## config.mk

```make
export PLATFORM = asap7
export DESIGN_NAME = mmio_periph
export DESIGN_NICKNAME = d
export VERILOG_FILES = /design/src/rtl/mmio_pkg.sv /design/src/rtl/sync_edge.sv /design/src/rtl/mmio_periph.sv
export SDC_FILE = /design/constraint.sdc
export NUM_CORES = 1
export LEC_CHECK = 0
export BUFFER_PORTS_ARGS = -buffer_cell BUFx4_ASAP7_75t_R
export CAP_MARGIN = 20
export CELL_PAD_IN_SITES_DETAIL_PLACEMENT = 0
export CELL_PAD_IN_SITES_GLOBAL_PLACEMENT = 2
export CORE_ASPECT_RATIO = 1.25
export CORE_UTILIZATION = 42
export CORNER = BC
export CTS_BUF_LIST = BUFx16f_ASAP7_75t_R
export CTS_CLUSTER_SIZE = 12
export DETAILED_ROUTE_END_ITERATION = 12
export PLACE_DENSITY = 0.81
export SLEW_MARGIN = 20
export SYNTH_ARGS = -nofsm -noshare
export SYNTH_HDL_FRONTEND = slang
export SYNTH_SLANG_ARGS = --single-unit
```

## constraint.sdc

```tcl
# times in ps, capacitances in fF
create_clock -name clk -period 570 [get_ports clk]
set_input_delay 28.5 -clock clk [delete_from_list [all_inputs] [get_ports clk]]
set_output_delay 28.5 -clock clk [all_outputs]
set_load 2 [all_outputs]
```

## src/rtl/mmio_pkg.sv

```systemverilog
// Shared constants for the memory-mapped board peripheral: register offsets,
// button bit positions and the hex-entry digit helper.
package mmio_pkg;

  localparam logic [7:0] ADDR_LED      = 8'h00;
  localparam logic [7:0] ADDR_SWT      = 8'h04;
  localparam logic [7:0] ADDR_SEG_RDY  = 8'h08;
  localparam logic [7:0] ADDR_SEG_DATA = 8'h0C;
  localparam logic [7:0] ADDR_SWX_VLD  = 8'h10;
  localparam logic [7:0] ADDR_SWX_DATA = 8'h14;
  localparam logic [7:0] ADDR_CNT      = 8'h18;

  localparam int BTN_C = 4;
  localparam int BTN_U = 3;
  localparam int BTN_L = 2;
  localparam int BTN_R = 1;
  localparam int BTN_D = 0;

  localparam int SW_W  = 16;
  localparam int BTN_W = 5;

  function automatic logic [31:0] push_digit(input logic [31:0] b, input logic [3:0] d);
    return {b[27:0], d};
  endfunction

endpackage

```

## src/rtl/sync_edge.sv

```systemverilog
// Multi-flop synchronizer with registered level and rise/fall pulses.
// Edge reporting stays off after reset until the history holds a real sample.
module sync_edge #(
  parameter int WIDTH  = 1,
  parameter int STAGES = 2
) (
  input  logic             clk,
  input  logic             rstn,
  input  logic [WIDTH-1:0] i_async,
  output logic [WIDTH-1:0] o_level,
  output logic [WIDTH-1:0] o_rise,
  output logic [WIDTH-1:0] o_fall
);

  logic [WIDTH-1:0] r_sync [STAGES];
  logic [WIDTH-1:0] r_hist;
  logic [WIDTH-1:0] r_rise;
  logic [WIDTH-1:0] r_fall;
  logic [STAGES:0]  r_vld;

  // r_vld marks how far real samples have propagated since reset release
  always_ff @(posedge clk or negedge rstn) begin
    if (!rstn) begin
      for (int k = 0; k < STAGES; k++) r_sync[k] <= '0;
      r_hist <= '0;
      r_rise <= '0;
      r_fall <= '0;
      r_vld  <= '0;
    end else begin
      r_sync[0] <= i_async;
      for (int k = 1; k < STAGES; k++) r_sync[k] <= r_sync[k-1];
      r_hist <= r_sync[STAGES-1];
      r_vld  <= {r_vld[STAGES-1:0], 1'b1};
      r_rise <= r_vld[STAGES] ? (r_sync[STAGES-1] & ~r_hist) : '0;
      r_fall <= r_vld[STAGES] ? (~r_sync[STAGES-1] & r_hist) : '0;
    end
  end

  assign o_level = r_hist;
  assign o_rise  = r_rise;
  assign o_fall  = r_fall;

endmodule

```

## src/rtl/mmio_periph.sv

```systemverilog
// Board I/O peripheral on the CPU's MMIO bus: LEDs, switches/buttons,
// 7-segment data, a switch-driven hex-entry buffer and a free-running counter.
module mmio_periph
  import mmio_pkg::*;
#(
  parameter int SYNC_STAGES = 2
) (
  input  logic        clk,
  input  logic        rstn,
  input  logic [7:0]  io_addr,
  input  logic [31:0] io_dout,
  input  logic        io_we,
  input  logic        io_rd,
  output logic [31:0] io_din,
  input  logic [15:0] sw,
  input  logic [4:0]  btn,
  output logic [15:0] led,
  output logic [31:0] seg_out
);

  logic [SW_W-1:0]  w_sw_level, w_sw_rise, w_sw_fall, w_sw_tog;
  logic [BTN_W-1:0] w_btn_level, w_btn_rise, w_btn_fall;
  logic [31:0]      w_buf_shift;
  logic             w_any_tog, w_commit, w_backspace;
  logic             w_wr_led, w_wr_seg, w_wr_cnt, w_rd_swx;
  logic             w_unused;

  logic [15:0] r_led;
  logic [31:0] r_seg_out;
  logic        r_seg_rdy;
  logic [31:0] r_buf;
  logic [31:0] r_swx_data;
  logic        r_swx_vld;
  logic [31:0] r_cnt;

  sync_edge #(.WIDTH(SW_W), .STAGES(SYNC_STAGES)) u_sw_sync (
    .clk     (clk),
    .rstn    (rstn),
    .i_async (sw),
    .o_level (w_sw_level),
    .o_rise  (w_sw_rise),
    .o_fall  (w_sw_fall)
  );

  sync_edge #(.WIDTH(BTN_W), .STAGES(SYNC_STAGES)) u_btn_sync (
    .clk     (clk),
    .rstn    (rstn),
    .i_async (btn),
    .o_level (w_btn_level),
    .o_rise  (w_btn_rise),
    .o_fall  (w_btn_fall)
  );

  assign w_sw_tog    = w_sw_rise | w_sw_fall;
  assign w_any_tog   = |w_sw_tog;
  assign w_commit    = w_btn_rise[BTN_C];
  assign w_backspace = w_btn_rise[BTN_L] & ~w_any_tog;
  assign w_wr_led    = io_we && (io_addr == ADDR_LED);
  assign w_wr_seg    = io_we && (io_addr == ADDR_SEG_DATA);
  assign w_wr_cnt    = io_we && (io_addr == ADDR_CNT);
  assign w_rd_swx    = io_rd && (io_addr == ADDR_SWX_DATA);
  assign w_unused    = ^{w_btn_fall, w_btn_rise[BTN_U], w_btn_rise[BTN_D]};

  // Simultaneous switch toggles enter as digits in ascending switch order
  always_comb begin
    w_buf_shift = r_buf;
    for (int i = 0; i < SW_W; i++) begin
      if (w_sw_tog[i]) w_buf_shift = push_digit(w_buf_shift, i[3:0]);
    end
  end

  always_ff @(posedge clk or negedge rstn) begin
    if (!rstn) begin
      r_led     <= '0;
      r_seg_out <= '0;
      r_seg_rdy <= 1'b1;
    end else begin
      if (w_wr_led) r_led <= io_dout[15:0];
      if (w_wr_seg) begin
        r_seg_out <= io_dout;
        r_seg_rdy <= 1'b0;
      end else if (w_btn_rise[BTN_R]) begin
        r_seg_rdy <= 1'b1;
      end
    end
  end

  // A commit takes the pre-shift buffer and outranks a same-cycle read-clear
  always_ff @(posedge clk or negedge rstn) begin
    if (!rstn) begin
      r_buf      <= '0;
      r_swx_data <= '0;
      r_swx_vld  <= 1'b0;
    end else begin
      if (w_commit) begin
        r_swx_data <= r_buf;
        r_swx_vld  <= 1'b1;
        r_buf      <= '0;
      end else begin
        if (w_rd_swx) r_swx_vld <= 1'b0;
        if (w_any_tog) r_buf <= w_buf_shift;
        else if (w_backspace) r_buf <= r_buf >> 4;
      end
    end
  end

  always_ff @(posedge clk or negedge rstn) begin
    if (!rstn) r_cnt <= '0;
    else if (w_wr_cnt) r_cnt <= io_dout;
    else r_cnt <= r_cnt + 32'd1;
  end

  always_comb begin
    io_din = '0;
    case (io_addr)
      ADDR_SWT:      io_din = {11'b0, w_btn_level, w_sw_level};
      ADDR_SEG_RDY:  io_din = {31'b0, r_seg_rdy};
      ADDR_SWX_VLD:  io_din = {31'b0, r_swx_vld};
      ADDR_SWX_DATA: io_din = r_swx_data;
      ADDR_CNT:      io_din = r_cnt;
      default:       io_din = '0;
    endcase
  end

  assign led     = r_led;
  assign seg_out = r_seg_out;

endmodule
```

# Word level (Yosys, flattened, before mapping)
# Cells that the tools add are included.
# word_totals
romBits	0
input_bits	65
latch_bits	0
elab_cells	74
out_inout_bits	80
mem_count	0
ramBits	0
reg_bits	252
# op_classes
div	0
addsub	1
n_eq_ne	7
muxes	28
multipliers	0
shift	0
n_bitwise	9
magnitude_cmp	0
n_reduce_logical	10
# op_table
op	count
two-way mux 32 bit	20
one-hot mux 32 bit (5 select lines)	1
adder 32 x 1 -> 32 bit, second input constant	1
bitwise AND 16 bit	2
two-way mux 16 bit	2
inverter 16 bit	2
== test 8 x 5 -> 1 bit, second input constant	3
inequality test 18 x 17 -> 1 bit, second input constant	1
== test 8 x 4 -> 1 bit, second input constant	2
bitwise OR 16 bit	1
OR reduction 16 bit	1
== test 8 x 3 -> 1 bit, second input constant	1
zero test 8 bit	1
bitwise AND 5 bit	1
two-way mux 5 bit	1
inverter 5 bit	1
logical AND 1 bit	4
two-way mux 1 bit	4
nonzero test 2 bit	2
nonzero test 3 bit	1
AND reduction 2 bit	1
bitwise AND 1 bit	1
inverter 1 bit	1

# Logic depth before layout (Yosys ltp)
# Gate-level depths: netlist of run 1.
# depth
ltp_word	19
mapped_depth	17
mapped_depth_nobuf	14

# Cells and area by module
# A second synthesis of run 1 with hierarchy kept.
# unflattened
hier_cells	2278
hier_area_um2	297.592
# modules_own_cells
module	area_each_um2	n_inst	cells_per_inst
mmio_periph	242.159	1	2009
sync_edge (u_sw_sync)	42.282	1	202
sync_edge (u_btn_sync)	13.151	1	67

# Worst setup path before layout of run 1
# Ideal clock, no wire load.
# synth_timing
path_kind	register -> register
from	reg r_cnt[0]
to	reg r_cnt[31]
n_path_buf	0
required_time_ps	564.8
setup_slack_ps	80.8
path_stages_with_launch	15
setup_time_ps	5.2
arrival_time_ps	484.0
period_less_slack_ps	489.2
cell_sequence	DFFASRHQNx1 > OR5x1 > OR5x1 > OR5x1 > OR3x2 > OR4x1 > OR4x1 > OR3x1 > OR3x2 > OR3x2 > OR3x1 > OR2x2 > OR3x1 > AO22x1 > OA21x2
# synth_via
elab_chain_len	2
# synth_rtl
item	line	text
start, declared	mmio_periph.sv:34	logic [31:0] r_cnt;
start signal, assigned	mmio_periph.sv:109	else if (w_wr_cnt) r_cnt <= io_dout;
start signal, assigned	mmio_periph.sv:110	else r_cnt <= r_cnt + 32'd1;
adder 32 x 1 -> 32 bit	mmio_periph.sv:110	
two-way mux 32 bit	mmio_periph.sv:109	
# No other way between the ends.
# A chain may end at the register's enable or synchronous reset.

# Final worst setup path of run 1
# Same ends and word-level chain as after synthesis.

==> flow_summary.yaml, run 1 <==
critical_path:
  cp-end-kind: "flop"
  required_ps: 625
  r2r_end: "r_cnt[31]"
  worstRegToRegCells: 15
  start_kind: "flop"
  r2r_start: "r_cnt[0]"
  reg2reg_slack_ps: 36
  crit_arrival_ps: 589
  cp_max_fo: 6
  critPathKind: "reg2reg"
global_route:
  track_usage: 0.131
  grtUsagem4: 0.0309
  grt_pass1_wl_um: 13400
  m2_usage: 0.292
  grt_max_degree: 129
  use_m3: 0.272
  grt_pass1_vias: 21900
  top_usage_layer: "M2"
  grt_overflow: 0
logic_synthesis:
  netlist_instances: 2270
  synth_flop_cell: "DFFASRHQNx1"
  yosysTopAreaCell: "DFFASRHQNx1"
  synth_area_um2: 298
  synth_cell_type_count: 41
  ys_top_cells_by_area: "DFFASRHQNx1, AO21x1, AND2x2"
  async_flop_share: 1.00
  yosysSeqAreaShare: 0.314
  synth-warning-count: 1
  yosys_register_bits: 247
  synth_top_area_share: 0.314
  post_synth.cell_area_avg_um2: 0.131
timing:
  rsz0062_at_grt: "false"
  finalClockSkew_ps: 7.75
  setup_viol: 0
  setup_slack_ps: 36.2
  worst_slew_pin_slew_ps: 239
  slew_violations: 0
  timing_hold_violations_final: 0
  fin_crit_ps: 534
  holdWs_ps: 2.40
  min_period_over_period: 0.936
  maxSlewHeadroom: 0.254
  max_freq_mhz: 1870
  final.setup.tns_ps: 0
drt:
  vias_per_cell: 8.93
  drt_iter0_drc: 1004
  wl_per_cell_um: 3.21
  routed_wl_um: 9320
  drc_errors: 0
  dr.pass1.iters: 4
  ant_nets: 0
  vias: 25900
clock_tree:
  root_buffer: "BUFx16f"
  cts_tree: "done"
  worstSkewPairLatency_ps: 62
  ctsResizeCount: 0
  htree_levels: 1
  clk_pin_slew_ps: 10
  cts_buffers: 24
  cts.path.max_buffers: 3
  cts_sinks: 247
power:
  ir_worst_vdd_mv: 3.99
  cellPowerDensity_nw_per_um2: 7630
  p_total_mw: 2.58
  power_leakage_nw: 188
layout:
  nNetsFinal: 2747
  syn_to_final_growth_pct: 13.6
  layout_common_cells: "TIEHIx1, DFFASRHQNx1, AO21x1"
  num_antenna_cells: 0
  design_area_um2: 338
  multi_input_area_um2: 183
  n_fill_cell: 3596
  seq_area_um2: 93.6
  drive_above_1_share: 0.351
  layout_commonest_cell: "TIEHIx1"
floorplanning:
  start_util: 0.426
  dieArea_um2: 820
  ios: 145
  design.core.area_um2: 699
  core.rowCount: 109
  die_w_um: 25.8
  fp.dieH_um: 31.8
placement:
  routabilityCongestion: 0.695
  dp_hpwl_um: 6980
  io_buffers: 144
  placed_area_um2: 320
  place_ws_ps: 54.3
run_status:
  status: "finished clean"
hold_path:
  hold_class: "in2async"
flow_run:
  cap_viol_max_count: 0
worst max-delay path, cell delays in order, from the launching register on:
cell and delay [ps]:
DFFASRHQNx1 55, OR5x1 47, OR5x1 50, OR5x1 47, OR3x2 34, OR4x1 39
OR4x1 39, OR3x1 33, OR3x2 32, OR3x2 31, OR3x1 27, OR2x2 24
OR3x1 21, AO22x1 19, OA21x2 13, BUFx2 14
timing repair:
action / CTS / global route
setup buffers: 0 / 0
endpoints found under the hold margin: 105 / 0
hold buffers: 139 / 0
kinds of logic after synthesis:
| group | synth area share |
|---|---|
| AND/OR/NAND/NOR | 0.237 |
| AO/OA/AOI/OAI | 0.365 |
| XOR/XNOR | 0.0118 |
| adder cells (fa/ha/maj) | 0.000441 |
| flip-flops | 0.314 |
| buffers and inverters | 0.0707 |
| other | 0.000147 |
power breakdown:
group          switching (mW)  internal [mW]
registers               0.113          0.611
logic                   0.645          0.559
clock network           0.264          0.390
total                    1.02           1.56
per-stage QoR:
stage                     instances  utilization
after floorplan                2517            -
after global placement         2735        0.458
after detailed placement       2735        0.458
after CTS                      2900        0.484
after global routing           2900        0.484
final                          2900        0.484
cell usage after synthesis (24+ instances only):
master       number
AND2x2          183
AND3x1          174
AND4x1           28
AO21x1          187
AO221x1          71
AO22x1           24
AO32x1           44
AOI211x1         33
AOI21x1          57
BUFx2           185
DFFASRHQNx1     247
INVx1           173
NAND2x1         138
NOR2x1           43
OA211x2          82
OA21x2          128
OA222x2          29
OAI21x1          50
OAI22x1          36
OR2x2            43
OR3x1            88
OR4x1            37
layer usage:
metal / vias to the layer above / wire [um] / part of all wire
M1: 9073 / - / -
M5: 4 / 438 / 0.047
M7: - / 0 / 0
M3: 2120 / 4630 / 0.50
M2: 14500 / 3220 / 0.35
M6: 0 / 1 / 0.00011
M4: 211 / 1030 / 0.11
sequential cells by signal, summed over array words and instances (netlist names):
| signal | count |
|---|---|
| u_sw_sync.o_fall | 16 |
| u_btn_sync.o_rise | 3 |
| u_btn_sync.o_level | 5 |
| r_buf | 32 |
| led | 16 |
| r_swx_data | 32 |
| r_cnt | 32 |
| seg_out | 32 |
| u_sw_sync.o_rise | 16 |
| u_btn_sync.r_sync | 10 |
| r_seg_rdy | 1 |
| u_btn_sync.r_vld | 1 |
| u_sw_sync.r_sync | 32 |
| r_swx_vld | 1 |
| u_sw_sync.r_vld | 2 |
| u_sw_sync.o_level | 16 |
final cells by class:
type	instances	area share
multi-input combinational	1664	0.541
sequential	247	0.277
timing repair buffer	324	0.0845
tie	248	0.0320
clock buffer	24	0.0227
inverter	173	0.0224
tap	218	0.0188
clock inverter	2	0.00190
worst max path at each step:
stage             start        end
2_1_floorplan  r_cnt[0]  r_cnt[31]
6_report       r_cnt[0]  r_cnt[31]
4_1_cts        r_cnt[0]  r_cnt[31]
3_5_place_dp   r_cnt[0]  r_cnt[31]
3_3_place_gp   r_cnt[0]  r_cnt[31]
5_1_grt        r_cnt[0]  r_cnt[31]
Note: power is estimated with default switching activity, not from simulation.
==> run 2: changes to the inputs <==
--- a/config.mk
+++ b/config.mk
@@ -10,6 +10,7 @@
 export CELL_PAD_IN_SITES_DETAIL_PLACEMENT = 0
 export CELL_PAD_IN_SITES_GLOBAL_PLACEMENT = 2
 export CORE_ASPECT_RATIO = 1.25
+export CORE_MARGIN = 1
 export CORE_UTILIZATION = 42
 export CORNER = BC
 export CTS_BUF_LIST = BUFx16f_ASAP7_75t_R
@@ -19,4 +20,6 @@
 export SLEW_MARGIN = 20
 export SYNTH_ARGS = -nofsm -noshare
 export SYNTH_HDL_FRONTEND = slang
+export SYNTH_HIERARCHICAL = 1
+export SYNTH_MINIMUM_KEEP_SIZE = 0
 export SYNTH_SLANG_ARGS = --single-unit
==> run 2 against run 1 <==
Effect of this change:
- global-route usage is 0.22 points lower
- register-to-register slack improved by 6 ps
- cell count shrank 0.52%
- setup slack gained 6.1 ps
- via count shrank 4.9%
- largest cell class unchanged
==> flow_summary.yaml, run 2 <==
layout:
  layout_commonest_cell: "TIEHIx1"
  syn_to_final_growth_pct: 13.5
  layout_common_cells: "TIEHIx1, DFFASRHQNx1, AO21x1"
  nNetsFinal: 2732
  num_antenna_cells: 0
  drive_above_1_share: 0.355
drt:
  dr.pass1.iters: 5
  top_layer: "M5"
  drt_iter0_drc: 786
  drc_errors: 0
  m3_wirelength_um: 4740
  vias: 24600
  ant_nets: 0
  routed_wl_um: 9010
  wl_per_cell_um: 3.12
  wl_m2_um: 3150
  routed-wl-m4_um: 805
  vias_per_cell: 8.54
floorplanning:
  dieArea_um2: 810
  die_w_um: 25.7
  ios: 145
  fp.dieH_um: 31.6
  start_util: 0.423
  design.core.area_um2: 694
  core.rowCount: 109
clock_tree:
  root_buffer: "BUFx16f"
  htree_levels: 1
  cts.path.max_buffers: 3
  cts_tree: "done"
  clk_pin_slew_ps: 10
  cts_buffers: 24
  cts_setup_buffers: 0
  worstSkewPairLatency_ps: 59
  cts_sinks: 250
critical_path:
  cp_cell_sequence: "OR5x1 -> OR3x2 -> OR4x1 -> OR3x2 -> OR3x1 -> OR4x1 -> OR3x2 -> OR3x2 -> OR5x1 -> OR4x1 -> OR3x1 -> NOR2x1 -> XNOR2x1 -> AO21x2"
  worstPathBufferInverterCount: 0
  critPathMaxStageDelay_ps: 56
  crit_arrival_ps: 570
  cp-end-kind: "flop"
  critPathKind: "reg2reg"
  cp_top_family: "simple AND/OR/NAND/NOR gates"
  critical_path.slowest_cell: "DFFASRHQNx1"
  start_kind: "flop"
  cp_max_fo: 5
  path_common_cell: "OR3x2"
  required_ps: 612
global_route:
  track_usage: 0.128
  grt_pass1_wl_um: 13100
  grt_overflow: 0
  grt_pass1_vias: 21600
  grt_max_degree: 109
timing:
  holdWs_ps: 4.41
  fin_crit_ps: 528
  maxSlewHeadroom: 0.246
  min_period_over_period: 0.926
  final.setup.tns_ps: 0
  setup_viol: 0
  rsz0062_at_grt: "false"
  worst_slew_pin_slew_ps: 241
  slew_violations: 0
  setup_slack_ps: 42.3
  timing_hold_violations_final: 0
  max_freq_mhz: 1900
  finalClockSkew_ps: 6.62
placement:
  dp_hpwl_um: 6770
  place_ws_ps: 51.1
  routabilityCongestion: 0.620
  io_buffers: 144
power:
  clock_power_share: 0.255
  cellPowerDensity_nw_per_um2: 7640
  seq_power_share: 0.300
  comb_power_share: 0.445
  p_switching_mw: 0.971
  ir_worst_vdd_mv: 4.50
  p_sw_frac: 0.381
  power_leakage_nw: 194
  internal_power_mw: 1.58
run_status:
  status: "finished clean"
logic_synthesis:
  post_synth.cell_area_avg_um2: 0.130
  synth_area_um2: 294
  netlist_instances: 2257
  synth-warning-count: 34
flow_run:
  cap_viol_max_count: 0
hold_path:
  hold_class: "in2reg"
-- run 2: metrics by stage --
| step | util | instances | cell area [um^2] | power (mW) |
|---|---|---|---|---|
| final | 0.481 | 2885 | 334 | 2.55 |
| after global routing | 0.481 | 2885 | 334 | 2.62 |
| after CTS | 0.480 | 2884 | 333 | 2.54 |
| after detailed placement | 0.454 | 2720 | 315 | 1.87 |
| after global placement | 0.454 | 2720 | 315 | 1.87 |
| after floorplan | - | 2506 | 305 | 1.66 |
-- run 2: timing repair --
action,4_1_cts,5_1_grt
hold buffers,138,0
resized for setup,0,0
endpoints found under the hold margin,182,0
-- run 2: final timing paths --
check                                     startpoint                  end  slack, ps  depth (start not counted)
min in group asynchronous                       rstn          seg_out[28]          9                          3
worst max register to register              r_cnt[1]            r_cnt[31]         42                         14
worst max-delay path                        r_cnt[1]            r_cnt[31]         42                         14
max in group asynchronous                       rstn  u_sw_sync/o_fall[0]        421                          5
worst min-delay path                      io_dout[6]               led[6]          4                          3
worst min register to register  u_sw_sync/r_sync[19]  u_sw_sync/r_sync[3]         28                          1
-- run 2: layout make-up --
class / count / area (um^2)
multi-input combinational: 1615 / 176
inverter: 208 / 9.42
tie: 252 / 11.0
clock inverter: 1 / 0.0583
clock buffer: 25 / 8.02
fill: 3623 / 361
timing repair buffer: 316 / 28.2
tap: 218 / 6.36
sequential: 250 / 94.8
-- run 2: worst register-to-register path: cells and delay by family (launching register included) --
family           cells  stage delay [ps]
flip-flops           1               56
AO/OA/AOI/OAI        1               17
XOR/XNOR             1               17
AND/OR/NAND/NOR     12              422
-- run 2: per-layer routing --
metal | vias to the layer above | global-route usage
M3 | 1738 | 0.283
M7 | - | 0
M4 | 188 | 0.0266
M1 | 8795 | -
M5 | 0 | 0.0315
M6 | 0 | 0
M2 | 13900 | 0.280
-- run 2: power groups by stage --
stage               Sequential [mW]  Clock, mW  Combinational [mW]
floorplan                     0.728          0               0.934
global placement              0.772          0                1.09
detailed placement            0.771          0                1.10
CTS                           0.764      0.658                1.12
global route                  0.768      0.677                1.17
finish                        0.765      0.649                1.14
==> run 3: changes to the inputs <==
--- a/config.mk
+++ b/config.mk
@@ -9,7 +9,7 @@
 export CAP_MARGIN = 20
 export CELL_PAD_IN_SITES_DETAIL_PLACEMENT = 0
 export CELL_PAD_IN_SITES_GLOBAL_PLACEMENT = 2
-export CORE_ASPECT_RATIO = 1.25
+export CORE_ASPECT_RATIO = 0.5
 export CORE_MARGIN = 1
 export CORE_UTILIZATION = 42
 export CORNER = BC
==> run 3 against run 2 <==
Effect of this change:
- non-clock buffer count fell by 6
- final area fell by 0.45%
- register-to-register slack improved by 2 ps
- first-iteration DRC count fell by 5.2%
- sequential cell count did not move
- clock skew rose by 2.2 ps
- sequential power barely moved
- global-route usage fell by 0.27 points
- via count rose by 2.3%
- clock power rose by 0.9%
- hold slack improved by 1.0 ps
- critical endpoint unchanged
==> flow_summary.yaml, run 3 (synthesis gave the netlist of run 2 again) <==
run_status:
  status: "finished clean"
critical_path:
  critPathMaxStageDelay_ps: 55
  cp_max_fo: 5
  r2r_start: "r_cnt[1]"
  startpoint: "r_cnt[1]"
  cp-end-kind: "flop"
  worstPathBufferInverterCount: 0
  path_common_cell: "OR3x2"
  cp_top_family: "simple AND/OR/NAND/NOR gates"
  start_kind: "flop"
  cp_cell_sequence: "OR5x1 -> OR3x2 -> OR4x1 -> OR3x2 -> OR3x1 -> OR4x1 -> OR3x2 -> OR3x2 -> OR5x1 -> OR4x1 -> OR3x1 -> NOR2x1 -> XNOR2x1 -> AO21x2"
  crit_arrival_ps: 569
  r2r_end: "r_cnt[31]"
  critPathKind: "reg2reg"
  worstRegToRegCells: 14
  reg2reg_slack_ps: 44
  critical_path.slowest_cell: "DFFASRHQNx1"
  required_ps: 613
hold_path:
  whs_path_depth: 4
  min-delay-start: "io_rd"
  holdPathEnd: "r_swx_vld"
  hold_class: "in2reg"
clock_tree:
  cts_setup_buffers: 0
  root_buffer: "BUFx16f"
  worstSkewPairLatency_ps: 61
  cts_sinks: 250
  cts.path.max_buffers: 3
  ctsResizeCount: 0
  clk_pin_slew_ps: 9
  cts_tree: "done"
  htree_levels: 1
  cts-hold-fix-buffers: 133
  cts_buffers: 24
timing:
  slew_violations: 0
  holdWs_ps: 5.43
  fin_crit_ps: 526
  min_period_over_period: 0.922
  final.setup.tns_ps: 0
  timing_hold_violations_final: 0
  maxSlewHeadroom: 0.218
  finalClockSkew_ps: 8.80
  setup_viol: 0
  rsz0062_at_grt: "false"
  max_freq_mhz: 1900
  worst_slew_pin_slew_ps: 250
power:
  cellPowerDensity_nw_per_um2: 7690
  p_total_mw: 2.55
  ir_worst_vdd_mv: 3.63
  power_leakage_nw: 194
drt:
  drt_iter0_drc: 745
  drc_errors: 0
  routed_wl_um: 8960
  wl_m2_um: 3700
  routed-wl-m4_um: 1080
  vias_per_cell: 8.90
  m3_wirelength_um: 3980
  wl_per_cell_um: 3.16
  vias: 25200
  dr.pass1.iters: 6
  ant_nets: 0
layout:
  final_util: 0.484
  drive_above_1_share: 0.354
  layout.cells.non_filler: 2832
  nNetsFinal: 2726
  layout_commonest_cell: "TIEHIx1"
  layout_common_cells: "TIEHIx1, DFFASRHQNx1, AO21x1"
  num_antenna_cells: 0
  syn_to_final_growth_pct: 13.0
  n_fill_cell: 3631
global_route:
  grt_overflow: 0
  grt_pass1_wl_um: 12900
  track_usage: 0.126
  grt_max_degree: 96
  grt_pass1_vias: 20800
flow_run:
  cap_viol_max_count: 0
placement:
  dp_hpwl_um: 6630
  place_inst: 2671
  io_buffers: 144
  routabilityCongestion: 0.604
floorplanning:
  core.rowCount: 68
  fp.dieH_um: 20.7
  design.core.area_um2: 686
  die_w_um: 39.4
  start_util: 0.428
  dieArea_um2: 816
  ios: 145
[run 3: cell types whose count changed in the layout (fill, tap and decap cells not counted), sizes merged]
cell / before / now
BUF: 341 / 334
CKINVDC: 0 / 1
[run 3: power by group]
part	internal [mW]	switching (mW)	total [mW]	leakage [nW]
registers	0.643	0.119	0.763	29.4
logic	0.538	0.598	1.14	157
clock network	0.390	0.265	0.655	8.20
[run 3: layout make-up]
cell class / count / area (um^2) / share of cell area
multi-input combinational: 1615 / 176 / 0.529
sequential: 250 / 94.8 / 0.285
timing repair buffer: 310 / 27.9 / 0.0839
tie: 252 / 11.0 / 0.0332
inverter: 208 / 9.42 / 0.0283
clock buffer: 24 / 7.70 / 0.0232
tap: 171 / 4.99 / 0.0150
clock inverter: 2 / 0.612 / 0.00184
[run 3: metal layers]
metal / global-route usage / share of wire
M2: 0.332 / 0.41
M5: 0.0164 / 0.022
M4: 0.0386 / 0.12
M3: 0.230 / 0.44
M7: 0 / 0
M6: 0 / 0.00034
[run 3: metrics by stage]
step           area [um^2]  setup WS (ps)
2_1_floorplan          305           73.8
3_3_place_gp           314           57.6
3_5_place_dp           314           53.0
4_1_cts                332           49.3
5_1_grt                332           34.4
6_report               332           44.4
[run 3: worst max-delay path by stage]
stage                     depth (start not counted)  slack, ps        end
final                                            14         44  r_cnt[31]
after global routing                             14         34  r_cnt[31]
after floorplan                                  14         74  r_cnt[31]
after global placement                           14         58  r_cnt[31]
after CTS                                        14         49  r_cnt[31]
after detailed placement                         14         53  r_cnt[31]
[run 3: worst min-delay path: cells and delay by family]
family	cells	cell delay (ps)
compound gates	1	12
buf+inv	2	27
simple gates	1	5
